===== src/rtl/pc_unit.sv =====
// rtl/pc_unit.sv - fetch-stage program counter with circular return-address stack
module pc_unit #(
   parameter int PC_WIDTH = 15,
   parameter int OFF_WIDTH = 12,
   parameter int RAS_DEPTH = 4,
   parameter logic [PC_WIDTH-1:0] RESET_VECTOR = '0
) (
   input  logic                         clk,
   input  logic                         reset,
   input  logic                         enable,
   input  logic [2:0]                   op,
   input  logic [PC_WIDTH-1:0]          target,
   input  logic [OFF_WIDTH-1:0]         offset,
   output logic [PC_WIDTH-1:0]          pc_out,
   output logic [PC_WIDTH-1:0]          ras_top,
   output logic [$clog2(RAS_DEPTH):0]   ras_count,
   output logic                         ras_full,
   output logic                         ras_empty,
   output logic                         ras_overflow,
   output logic                         ras_underflow
);

   localparam int PTR_W = $clog2(RAS_DEPTH);
   localparam int CNT_W = PTR_W + 1;

   localparam logic [2:0] OP_SEQ  = 3'b000;
   localparam logic [2:0] OP_BR   = 3'b001;
   localparam logic [2:0] OP_JMP  = 3'b010;
   localparam logic [2:0] OP_CALL = 3'b011;
   localparam logic [2:0] OP_RET  = 3'b100;

   logic [PC_WIDTH-1:0] pc;
   logic [PC_WIDTH-1:0] pc_inc;
   logic [PC_WIDTH-1:0] pc_br;
   logic [PC_WIDTH-1:0] stack [RAS_DEPTH];
   logic [PTR_W-1:0]    ptr;
   logic [CNT_W-1:0]    count;
   logic                ovf;
   logic                unf;
   logic                full;
   logic                empty;

   assign pc_inc = pc + PC_WIDTH'(1);
   assign pc_br  = pc + PC_WIDTH'($signed(offset));
   assign full   = (count == CNT_W'(RAS_DEPTH));
   assign empty  = (count == '0);

   // ptr always names the top entry; a push on a full stack wraps onto the oldest one
   always_ff @(posedge clk) begin
      if (reset) begin
         pc    <= RESET_VECTOR;
         ptr   <= '0;
         count <= '0;
         ovf   <= 1'b0;
         unf   <= 1'b0;
      end else if (enable) begin
         case (op)
            OP_SEQ: pc <= pc_inc;
            OP_BR:  pc <= pc_br;
            OP_JMP: pc <= target;
            OP_CALL: begin
               stack[ptr + PTR_W'(1)] <= pc_inc;
               ptr <= ptr + PTR_W'(1);
               pc  <= target;
               if (full)
                  ovf <= 1'b1;
               else
                  count <= count + CNT_W'(1);
            end
            OP_RET: begin
               if (!empty) begin
                  pc    <= stack[ptr];
                  ptr   <= ptr - PTR_W'(1);
                  count <= count - CNT_W'(1);
               end else begin
                  pc  <= target;
                  unf <= 1'b1;
               end
            end
            default: ;
         endcase
      end
   end

   assign pc_out        = pc;
   assign ras_top       = empty ? '0 : stack[ptr];
   assign ras_count     = count;
   assign ras_full      = full;
   assign ras_empty     = empty;
   assign ras_overflow  = ovf;
   assign ras_underflow = unf;

endmodule

===== config.mk =====
export PLATFORM = asap7
export DESIGN_NAME = pc_unit
export DESIGN_NICKNAME = d
export VERILOG_FILES = /design/src/rtl/pc_unit.sv
export SDC_FILE = /design/constraint.sdc
export NUM_CORES = 1
export LEC_CHECK = 0
export BUFFER_PORTS_ARGS = -buffer_cell BUFx4_ASAP7_75t_R
export CAP_MARGIN = 20
export CORE_MARGIN = 1
export CORE_UTILIZATION = 31
export CORNER = TC
export CTS_CLUSTER_SIZE = 14
export DETAILED_ROUTE_END_ITERATION = 16
export MAX_ROUTING_LAYER = M5
export PLACE_DENSITY = 0.51
export SLEW_MARGIN = 20
export SYNTH_ARGS = -nofsm -noshare
export SYNTH_HDL_FRONTEND = slang
export SYNTH_SLANG_ARGS = --single-unit

===== constraint.sdc =====
# times in ps, capacitances in fF
create_clock -name clk -period 780 [get_ports clk]
set_input_delay 78 -clock clk [delete_from_list [all_inputs] [get_ports clk]]
set_output_delay 78 -clock clk [all_outputs]
set_load 1 [all_outputs]

==> Word-level counts from Yosys, hierarchy flattened <==
Memories as Yosys holds them, arrays and structs flattened. A register that Yosys moved wholly into a read port is not among the register bits.
Cells that the tools add are included.
{ "op_classes": {"add_sub_neg": 6, "multipliers": 0, "div": 0, "magnitude_cmp": 0, "eq_ne": 7, "shift": 0, "n_mux": 14, "bitwise": 0, "n_reduce_logical": 10} }
{ "op_table": {"columns": ["cell", "count"], "rows": [
  ["15-bit case mux with 4 select lines", 1],
  ["15-bit 2-to-1 mux", 2],
  ["15-bit by 1-bit adder with 15-bit output, second input constant", 1],
  ["15-bit adder", 1],
  ["3-bit AND reduction", 3],
  ["3-bit by 2-bit == test with 1-bit output, second input constant", 2],
  ["3-bit == test, second input constant", 2],
  ["3-bit logical NOT", 2],
  ["2-bit 2-to-1 mux", 3],
  ["3-bit 2-to-1 mux", 2],
  ["3-bit case mux with 2 select lines", 1],
  ["1-bit 2-to-1 mux", 4],
  ["2-bit inequality test, second input constant", 2],
  ["2-bit case mux with 2 select lines", 1],
  ["4-bit AND reduction", 1],
  ["4-bit nonzero test", 1],
  ["3-bit by 1-bit adder with 3-bit output, second input constant", 1],
  ["3-bit by 1-bit == test with 1-bit output, second input constant", 1],
  ["3-bit by 1-bit subtractor with 3-bit output, second input constant", 1],
  ["2-bit by 1-bit adder with 2-bit output, second input constant", 1],
  ["2-bit AND reduction", 1],
  ["2-bit nonzero test", 1],
  ["2-bit OR reduction", 1],
  ["2-bit by 1-bit subtractor with 2-bit output, second input constant", 1]
]} }
{ "totals": {"register_bits": 22, "latchBits": 0, "mem_bits_rw": 60, "mem_bits_ro": 0, "in_bits": 33, "wordCells": 43, "mem_count": 1} }
{ "mem_list": {"columns": ["memory", "words", "word_bits", "rd", "rd_ports_with_merged_regs", "wr", "line_no", "text"], "rows": [
  ["stack", 4, 15, 1, 1, 1, "35", "logic [PC_WIDTH-1:0] stack [RAS_DEPTH];"]
]} }

==> Logic depth before layout (Yosys ltp) <==
Gate-level depths: netlist of the first run.
{ "depth": {"ltp_word": 5, "mapped_depth": 11} }

==> Worst setup path after synthesis of the first run <==
OpenSTA, ideal clock, no wires.
{ "synth_timing": {"path_type": "register to register", "from": "register pc[0] (netlist: pc_out[0])", "to": "register pc[14] (netlist: pc_out[14])", "arrival_time_ps": 358.9, "required_time_ps": 759.1, "setup_slack_ps": 400.2, "stages_incl_launch_ff": 12, "cell_sequence": "DFFHQNx1 > BUFx4f > INVx1 > AND2x2 > FAx1 > MAJx2 > MAJx2 > OA22x2 > OAI21x1 > XNOR2x2 > OR5x1 > AOI21x1"} }
{ "synth_between": {"elab_chain_len": 2} }
{ "synth_lines": {"columns": ["element", "line_no", "text"], "rows": [
  ["start: declaration", "32", "logic [PC_WIDTH-1:0] pc;"],
  ["start signal: assignment", "58", "OP_SEQ: pc <= pc_inc;"],
  ["start signal: assignment", "59", "OP_BR: pc <= pc_br;"],
  ["start signal: assignment", "60", "OP_JMP: pc <= target;"],
  ["15-bit by 1-bit adder with 15-bit output or 15-bit adder (tied branches)", "43, 44", null],
  ["15-bit case mux with 4 select lines *", "57", "case (op)"]
]} }
Every way passes the cells marked *; elsewhere a longest branch is shown, timed or not.
A chain may end at the register's enable or synchronous reset.

==> Worst setup path after layout of the first run <==
{ "layout_timing": {"from": "register count[0] (netlist: ras_count[0])", "to": "output ras_empty"} }
{ "layout_between": {"elab_chain_len": 1} }
{ "layout_lines": {"columns": ["element", "line_no", "text"], "rows": [
  ["start: declaration", "37", "logic [CNT_W-1:0] count;"],
  ["start signal: assignment", "68", "count <= count + CNT_W'(1);"],
  ["start signal: assignment", "74", "count <= count - CNT_W'(1);"],
  ["3-bit logical NOT", "46", "assign empty = (count == '0);"],
  ["end: declaration", "18", "output logic ras_empty,"]
]} }
No other way between the ends.

==> results by group, run 1 <==
Run status
  • Status: completed

Clock network
  • Clock-pin slew on the worst setup and hold paths: 29 ps
  • CTS tree: done
  • Hold-fix buffers, CTS: 0
  • Root Buffer: BUFx4
  • Total setup buffers inserted after CTS: 0
  • CTS sink count: 84
  • Worst skew pair latency: 66 ps
  • PostCTS Resize Cnt: 0
  • H-tree levels: 3
  • Clock tree buffer depth: 2
  • Num CTS Buffers: 9

Floorplanning
  • Chip Height: 18.0 µm
  • Rows: 58
  • Die Wd: 18.0 µm
  • Boundary Pins: 70
  • Die area: 324 µm²
  • Core ar.: 249 µm²
  • Initial Util: 0.318

Yosys
  • Sequential cell area fraction in the yosys report: 0.309
  • Syn Nets: 695
  • Primary FF master, synth: DFFHQNx1
  • Seq cells post-synth: between 80 and 90
  • Post-synth top area share: 0.309
  • Top post-synthesis cells by area: DFFHQNx1, AO21x1, XNOR2x2, OA211x2, AND2x2
  • Syn_area_per_cell: 0.120 µm²
  • Mapped Area: ~79 µm²
  • Post-synth ARST share: 0
  • Cells after Synth: 661
  • Yosys top cell by area: DFFHQNx1
  • Unique masters post-synth: 35
  • Count leader, synth: AO21x1
  • Ys Warns: 1
  • Post-synth top cells: AO21x1, DFFHQNx1, INVx1, AND2x2, NAND2x1

Worst setup path
  • CP Data Required Time: 702 ps
  • Family with the most delay on the worst path: buffers and inverters
  • Reg2reg end: pc_out[14]
  • CP max FO: 18
  • Critical R2R Launch: pc_out[0]
  • Critical-path cell list: INVx1, OR3x1, INVx1, BUFx4
  • Reg-to-reg slack, setup: 356 ps
  • R2r worst-path depth: 10
  • Slowest CP cell: INVx1
  • Slowest stage delay, CP: 93 ps
  • Worst Path Arrival: 390 ps
  • Critical path class: reg -> out
  • CP Launch Type: flip-flop
  • CP most frequent cell: INVx1
  • CP Capture Type: output port
  • Buf+Inv Stages, Crit Path: 3

Timing
  • RSZ-0062 raised after global routing: no
  • Final setup violation count: 0
  • Final Hold Violating Endpoints: 0
  • Clock skew: about 5.4 ps
  • Worst-margin pin slew: 220 ps
  • Final Slew Violations: 0
  • Crit path time final: 468 ps
  • Highest clock rate: roughly 2100 MHz
  • Slew HR: 0.313
  • Fin Setup TNS: 0 ps
  • Final period util: 0.600

Hold path
  • Worst hold start: reset
  • Hold depth: 2
  • Hold Path Class: in -> reg
  • Hold Path End: pc_out[14]

Placement
  • Gp weighted congestion: 0.604
  • HPWL after DPL: 1.45 mm
  • Port-buffer cells: 69

Drt
  • DR vias: ~6k
  • Final ANT Viol Nets: 0
  • DR iter-0 viols: 113
  • Via-to-Cell Ratio: 7.33
  • DRT Pass-1 Iters: 4
  • Residual DRC: 0
  • WL/cell: 2.39 µm
  • Final WL: 1.96 mm

Power and ir drop
  • VDD IR max: 1.10 mV
  • PwrDens: 3850 mW/mm²
  • Leak Pwr: 85.7 nW
  • Reg power frac: 0.441
  • Comb pwr share: 0.252
  • Pint: 0.249 mW
  • Psw: ~0.095 mW
  • Switching part of the total: 0.277
  • Clock power share: 0.307

Flow run
  • Max_cap viols: 0

Cells and area
  • Layout overhead on the synthesized area: 12.7%
  • Fin nets: 734
  • Final Util: 0.358
  • Fillers: around 1.2k
  • Share of layout cells above drive strength 1: 0.399
  • # diodes: 0

Global route
  • First-pass GRT wire length: 2.95 mm
  • Largest net degree at the start of global routing: 61
  • GR Overflow Total: 0
  • Number of global-route vias before repair: 5488
  • Gr usage total: 0.0940
[flip-flops by register name, summed over array words and instances (netlist names), named ones only]
register and cells:
ras_underflow 1, ras_count 3, ptr 2, stack 60
pc_out 15, ras_overflow 1
[power groups by stage]
stage | combinational, mW | clock, mW | sequential (mW)
final | 0.0867 | 0.106 | 0.152
after detailed placement | 0.0865 | 0 | 0.157
after global placement | 0.0862 | 0 | 0.157
after CTS | 0.0870 | 0.107 | 0.152
after floorplan | 0.0708 | 0 | 0.155
after global routing | 0.0907 | 0.111 | 0.153
[layout by cell type, fill, tap and decap left out, drive strengths merged, types with 2 or more instances in the layout]
master | netlist | routed
AND2 | 53 | 53
AND3 | 16 | 16
AND4 | 6 | 6
AO21 | 95 | 95
AO22 | 3 | 3
AO221 | 13 | 13
AO222 | 2 | 2
AO32 | 7 | 7
AOI21 | 7 | 7
AOI211 | 3 | 3
AOI22 | 2 | 2
AOI221 | 2 | 2
BUF | 44 | 85
DFFHQN | 84 | 84
INV | 70 | 71
MAJ | 5 | 5
NAND2 | 49 | 49
NOR2 | 32 | 32
OA21 | 40 | 40
OA211 | 42 | 42
OAI21 | 10 | 10
OR2 | 8 | 8
OR3 | 15 | 15
OR4 | 7 | 7
XNOR2 | 37 | 37
XOR2 | 3 | 3
[worst max path at each step]
stage,from,endpoint,slack [ps],cells past startpoint
after floorplan,pc_out[0],pc_out[14],400,11
after global placement,op[2],stack[1][0],328,9
after detailed placement,op[2],stack[1][0],321,9
after CTS,ras_count[0],ras_empty,309,4
after global routing,ras_count[0],ras_empty,290,4
final,ras_count[0],ras_empty,312,4
[cell families after synthesis]
kind of cell    Yosys count  synth area share
xor+xnor                 40            0.0810
simple gates            188             0.211
compound gates          229             0.309
flops                    84             0.309
buf+inv                 114            0.0796
fa+ha+maj                 6            0.0108
[through the flow]
step	hold slack (ps)	total power, mW	cells	cell area (µm²)	setup WS (ps)
2_1_floorplan	63.6	0.225	661	79.4	400
3_3_place_gp	64.9	0.243	805	86.8	328
5_1_grt	29.6	0.354	820	89.4	290
4_1_cts	31.2	0.346	820	89.4	309
6_report	34.6	0.344	820	89.4	312
3_5_place_dp	65.1	0.244	805	86.8	321
[cell type report]
type | instances | area (µm²) | share of cell area
Timing Repair Buffer | 72 | 7.30 | 0.0817
Clock inverter | 2 | 0.394 | 0.00440
Multi-Input combinational cell | 463 | 48.6 | 0.543
Sequential cell | 84 | 24.5 | 0.274
Tap cell | 116 | 3.38 | 0.0378
Clock buffer | 13 | 2.20 | 0.0246
Inverter | 70 | 3.06 | 0.0342
[layer usage]
| metal | wire [µm] | part of all wire | global-route usage | up-vias |
|---|---|---|---|---|
| M7 | 0 | 0 | - | - |
| M6 | 0 | 0 | - | 0 |
| M5 | 58 | 0.030 | 0.0210 | 0 |
| M4 | 106 | 0.054 | 0.0128 | 60 |
| M3 | 924 | 0.47 | 0.141 | 264 |
| M2 | 869 | 0.44 | 0.177 | 3344 |
| M1 | - | - | - | 2346 |
Note: power is estimated with default switching activity, not from simulation.
==> run 2, diff against run 1 <==
- clock period: 780 -> 450 ps (I/O delays scaled with it)
==> run 2 against run 1 <==
Global-route usage up 0.50 points. Register-to-register slack worse by 300 ps. Largest cell class unchanged. Routed wire length up 4.0%. Non-clock buffer count up 10. Critical path type unchanged. Clock power up 75%.
==> results by group, run 2 (synthesis gave the netlist of run 1 again) <==
Power and ir drop
  • VDD IR max: 1.71 mV (+55%)
  • PwrDens: 6650 mW/mm² (+73%)
  • Switching part of the total: 0.285 (+0.00780)
  • Psw: 0.171 mW (+79%)
  • Clock power share: 0.309 (+0.002)
  • Leak Pwr: 87.1 nW (+1.7%)
  • Total power: 0.601 mW (+74%)
  • Comb pwr share: 0.254 (+0.002)
  • Reg power frac: 0.438 (-0.003)
  • Pint: 0.429 mW (+72%)

Drt
  • Final ANT Viol Nets: 0 (unchanged)
  • Routed length on M3: 991 µm (+7.3%)
  • Wire length on M4: 132 µm (+25%)
  • DR iter-0 viols: 137 (+21%)
  • DR vias: 6111 (+1.6%)
  • Via-to-Cell Ratio: 7.35 (+0.27%)
  • Final WL: 2.04 mm (+4.0%)
  • WL/cell: 2.45 µm (+2.6%)
  • Residual DRC: 0 (unchanged)
  • DRT Pass-1 Iters: 4 (unchanged)
  • M2 WL: 860 µm (-1.0%)

Global route
  • Number of global-route vias before repair: 5694 (+3.8%)
  • Gr usage total: 0.0990 (+0.00502)
  • Largest net degree at the start of global routing: 35 (-43%)
  • GR Overflow Total: 0 (unchanged)
  • First-pass GRT wire length: 3.10 mm (+5.1%)

Floorplanning
  • Core ar.: 249 µm² (unchanged)
  • Chip Height: 18.0 µm (unchanged)
  • Die Wd: 18.0 µm (unchanged)
  • Boundary Pins: 70 (unchanged)
  • Die area: 324 µm² (unchanged)
  • Initial Util: 0.318 (unchanged)
  • Rows: 58 (unchanged)

Timing
  • Worst-margin pin slew: 145 ps (-74.6 ps)
  • RSZ-0062 raised after global routing: no
  • Final period util: 0.875
  • Final Hold Violating Endpoints: 0 (unchanged)
  • Fin Setup TNS: 0 ps (unchanged)
  • Final setup violation count: 0 (unchanged)
  • Slew HR: 0.547 (+0.233)
  • Final Slew Violations: 0 (unchanged)
  • Clock skew: 5.39 ps (-0.0123 ps)
  • Crit path time final: 394 ps
  • Highest clock rate: approximately 2500 MHz
  • Worst hold slack: 17.3 ps (-17.3 ps)

Hold path
  • Hold Path Class: in -> reg
  • Hold Path End: pc_out[14]
  • Hold depth: 3 (+1)
  • Worst hold start: reset

Cells and area
  • Max reg flops: 60 (unchanged)
  • Post-Layout Cell Count: 831 (+1.3%)
  • Share of layout cells above drive strength 1: 0.408 (+0.00924)
  • Reg area: 24.5 µm² (unchanged)
  • Biggest register: stack
  • Area of the multi-input gates: 48.6 µm² (unchanged)
  • # diodes: 0 (unchanged)
  • Most common cell after layout, fill and taps aside: AO21x1
  • Fillers: 1209 (+1.4%)
  • Commonest non-fill, non-tap cells in the layout: AO21x1, DFFHQNx1, BUFx4
  • Final Util: 0.362 (+0.00368)
  • Fin nets: 744 (+1.4%)
  • Layout overhead on the synthesized area: 13.8%

Clock network
  • Clock-pin slew on the worst setup and hold paths: 31 ps (+2 ps)
  • Clock tree buffer depth: 2 (unchanged)
  • Worst skew pair latency: 68 ps (about the same)
  • H-tree levels: 3 (unchanged)
  • Root Buffer: BUFx4
  • CTS sink count: 84 (unchanged)
  • Num CTS Buffers: 9 (unchanged)
  • CTS tree: done
  • PostCTS Resize Cnt: 0 (unchanged)

Run status
  • Status: completed

Worst setup path
  • CP Data Required Time: 405 ps (-297 ps)
  • Reg-to-reg slack, setup: 57 ps (-298 ps)
  • CP max FO: 17 (-1)
  • Reg2reg end: pc_out[13]
  • R2r worst-path depth: 8 (-2)
  • CP Launch Type: flip-flop
  • CP Capture Type: output port
  • Worst Path Arrival: 349 ps (-41 ps)
  • Critical path class: reg -> out
  • Critical R2R Launch: pc_out[0]

Placement
  • Gp weighted congestion: 0.630 (+4.4%)
  • Port-buffer cells: 69 (unchanged)
  • # placed instances: 814 (+1.1%)
  • HPWL after DPL: 1.50 mm (+3.7%)

Flow run
  • Max_cap viols: 0 (unchanged)
## run 2: changes by cell type in the layout (fill, tap and decap cells not counted), sizes merged
cell	previous run	this run
BUF	85	95
INV	71	72
## run 2: routing by layer
layer	share of wire	track usage	vias to the layer above
M1	-	-	2366
M2	0.42	0.179	3396
M3	0.49	0.156	290
M4	0.065	0.0160	59
M5	0.026	0.0176	0
M6	0	-	0
M7	0	-	-
## run 2: stage by stage
stage	instance area, µm²	setup WS (ps)
after floorplan	79.4	70.2
after global placement	87.6	63.2
after detailed placement	87.6	59.5
after CTS	90.3	57.1
after global routing	90.3	42.4
final	90.3	56.3
## run 2: worst max-delay path by stage
stage,startpoint,end,slack [ps]
2_1_floorplan,pc_out[0],pc_out[14],70
5_1_grt,ras_count[0],ras_empty,42
6_report,ras_count[0],ras_empty,56
4_1_cts,ras_count[0],ras_empty,57
3_5_place_dp,pc_out[0],pc_out[14],59
3_3_place_gp,pc_out[0],pc_out[14],63
## run 2: area by class of cell
type,count,share of cell area
repair buffers,82,0.0904
flip-flops and latches,84,0.271
multi-input cells,463,0.538
clock buffers,13,0.0234
well taps,116,0.0374
clock inverters,3,0.00597
inverters,70,0.0339
## run 2: power groups by stage
stage / Sequential (mW) / Clock (mW) / Combinational, mW
finish: 0.263 / 0.185 / 0.152
global route: 0.264 / 0.194 / 0.160
CTS: 0.263 / 0.188 / 0.153
detailed placement: 0.272 / 0 / 0.152
global placement: 0.272 / 0 / 0.151
floorplan: 0.268 / 0 / 0.123
## run 2: what timing repair did
| action | 4_1_cts | 5_1_grt |
|---|---|---|
| endpoints found under the hold margin | 2 | 0 |
| setup buffers | 0 | 0 |
| hold buffers | 1 | 0 |
## run 2: critical path, cell delays in order, from the launching register on
cell	delay, ps
DFFHQNx1	78
INVx1	20
OR3x1	52
INVx1	76
BUFx4	53
==> run 3, diff against run 2 <==
==> constraint.sdc (replaced) <==
# times in ps, capacitances in fF
create_clock -name clk -period 450 [get_ports clk]
set_input_delay 22.5 -clock clk [delete_from_list [all_inputs] [get_ports clk]]
set_output_delay 22.5 -clock clk [all_outputs]
set_load 1 [all_outputs]
==> run 3 against run 2 <==
Critical path depth unchanged. Clock-buffer cell count increased by 1. Worst setup slack got worse by 16 ps. Largest cell class unchanged. Highest routed layer unchanged.
==> results by group, run 3 (synthesis gave the netlist of run 1 again) <==
Timing
  • Worst-margin pin slew: 145 ps (-0.401 ps)
  • Clock skew: 4.71 ps (-0.677 ps)
  • Highest clock rate: 2440 MHz (-4.0%)
  • Worst setup margin: 40.1 ps (-16.2 ps)
  • Final Hold Violating Endpoints: 0 (unchanged)
  • Final setup violation count: 0 (unchanged)
  • Final period util: 0.911 (+0.0361)
  • Slew HR: 0.548 (+0.00125)
  • RSZ-0062 raised after global routing: no
  • Final Slew Violations: 0 (unchanged)
  • Crit path time final: 410 ps (+16.2 ps)
  • Worst hold slack: 9.00 ps (-8.34 ps)
  • Fin Setup TNS: 0 ps (unchanged)

Floorplanning
  • Boundary Pins: 70 (unchanged)
  • Die area: 324 µm² (unchanged)
  • Die Wd: 18.0 µm (unchanged)
  • Initial Util: 0.318 (unchanged)
  • Core ar.: 249 µm² (unchanged)
  • Chip Height: 18.0 µm (unchanged)
  • Rows: 58 (unchanged)

Clock network
  • Clock-pin slew on the worst setup and hold paths: 28 ps (-2 ps)
  • Worst skew pair latency: 66 ps (about the same)
  • Num CTS Buffers: 9 (unchanged)
  • Root Buffer: BUFx4
  • CTS tree: done
  • Total setup buffers inserted after CTS: 0 (unchanged)
  • Clock tree buffer depth: 2 (unchanged)
  • CTS sink count: 84 (unchanged)
  • PostCTS Resize Cnt: 0 (unchanged)
  • Hold-fix buffers, CTS: 2 (+1)
  • H-tree levels: 3 (unchanged)

Drt
  • DR iter-0 viols: 166 (+21%)
  • DRT Pass-1 Iters: 3 (-1)
  • DR vias: 6059 (-0.85%)
  • WL/cell: 2.41 µm (-1.8%)
  • Final ANT Viol Nets: 0 (unchanged)
  • Residual DRC: 0 (unchanged)
  • Via-to-Cell Ratio: 7.27 (-1.1%)
  • Final WL: 2.01 mm (-1.6%)

Cells and area
  • # diodes: 0 (unchanged)
  • Layout overhead on the synthesized area: 13.9%
  • Most common cell after layout, fill and taps aside: AO21x1
  • Post-Layout Cell Count: 833 (+0.24%)
  • Biggest register: stack
  • Fin nets: 746 (+0.27%)
  • Commonest non-fill, non-tap cells in the layout: AO21x1, DFFHQNx1, BUFx4
  • Post-route cell area: 90.4 µm² (+0.11%)
  • Max reg flops: 60 (unchanged)
  • Share of layout cells above drive strength 1: 0.410 (+0.00165)
  • Final Util: 0.362 (+0.000409)

Placement
  • # placed instances: 815 (+0.12%)
  • Dpl cell area: 87.9 µm² (+0.30%)
  • Port-buffer cells: 69 (unchanged)
  • HPWL after DPL: 1.52 mm (+1.2%)
  • Gp weighted congestion: 0.634 (+0.62%)
  • Setup WS pre-CTS: 61.4 ps (+1.99 ps)

Global route
  • Number of global-route vias before repair: 5683 (-0.19%)
  • GR Overflow Total: 0 (unchanged)
  • Largest net degree at the start of global routing: 29 (-17%)
  • Gr usage total: 0.0984 (-0.000615)
  • First-pass GRT wire length: 3.09 mm (-0.32%)

Power and ir drop
  • Reg power frac: 0.440 (+0.002)
  • PwrDens: 6610 mW/mm² (-0.51%)
  • Comb pwr share: 0.255 (about the same)
  • Leak Pwr: 87.9 nW (+0.87%)
  • Pint: 0.432 mW (+0.56%)
  • Psw: 0.166 mW (-2.8%)
  • Total power: 0.598 mW (-0.40%)
  • VDD IR max: 1.66 mV (-3.2%)
  • Clock power share: 0.305 (-0.004)
  • Switching part of the total: 0.278 (-0.00688)

Worst setup path
  • Critical path class: reg -> out
  • R2r worst-path depth: 8 (unchanged)
  • Family with the most delay on the worst path: buffers and inverters
  • Critical-path cell list: INVx1, OR3x1, INVx1, BUFx4
  • CP Launch Type: flip-flop
  • Critical R2R Launch: pc_out[0]
  • Worst Path Arrival: 387 ps (+39 ps)
  • Slowest CP cell: INVx1
  • CP Data Required Time: 428 ps (+22 ps)
  • CP most frequent cell: INVx1
  • Reg2reg end: pc_out[13]
  • Slowest stage delay, CP: 94 ps (+16 ps)
  • CP Capture Type: output port
  • Reg-to-reg slack, setup: 59 ps (+2 ps)
  • CP max FO: 17 (unchanged)
  • Buf+Inv Stages, Crit Path: 3 (unchanged)

Hold path
  • Hold Path Class: in -> reg
  • Worst hold start: reset
  • Hold Path End: pc_out[6]
  • Hold depth: 4 (+1)

Run status
  • Status: completed

Flow run
  • Max_cap viols: 0 (unchanged)
-- run 3: power by group through the flow --
stage	logic (mW)	clock network [mW]	registers, mW
2_1_floorplan	0.123	0	0.268
4_1_cts	0.153	0.185	0.263
3_5_place_dp	0.152	0	0.273
6_report	0.153	0.183	0.263
5_1_grt	0.160	0.192	0.264
3_3_place_gp	0.152	0	0.272
-- run 3: how the worst max path moves through the flow --
stage,cells past startpoint,to,from,slack (ps)
after floorplan,11,pc_out[14],pc_out[0],70
after global placement,10,pc_out[14],pc_out[0],64
after detailed placement,10,pc_out[14],pc_out[0],61
after CTS,4,ras_empty,ras_count[0],41
after global routing,4,ras_empty,ras_count[0],23
final,4,ras_empty,ras_count[0],40
-- run 3: final cells by class --
class	count	area, µm²
Fill cell	1199	159
Inverter	70	3.06
Sequential cell	84	24.5
Clock buffer	14	2.23
Clock inverter	2	0.190
Timing Repair Buffer	84	8.50
Multi-Input combinational cell	463	48.6
Tap cell	116	3.38
-- run 3: worst min-delay path, cell delays in order --
cell    delay [ps]
BUFx2           13
BUFx4           25
NOR2x1          10
AO21x1          19
-- run 3: layer usage --
metal	global-route usage	share of wire	vias up	wire, µm
M7	-	0	-	0
M6	-	0	0	0
M2	0.177	0.43	3346	856
M5	0.0221	0.032	0	64
M4	0.0157	0.060	61	121
M1	-	-	2370	-
M3	0.152	0.48	282	964
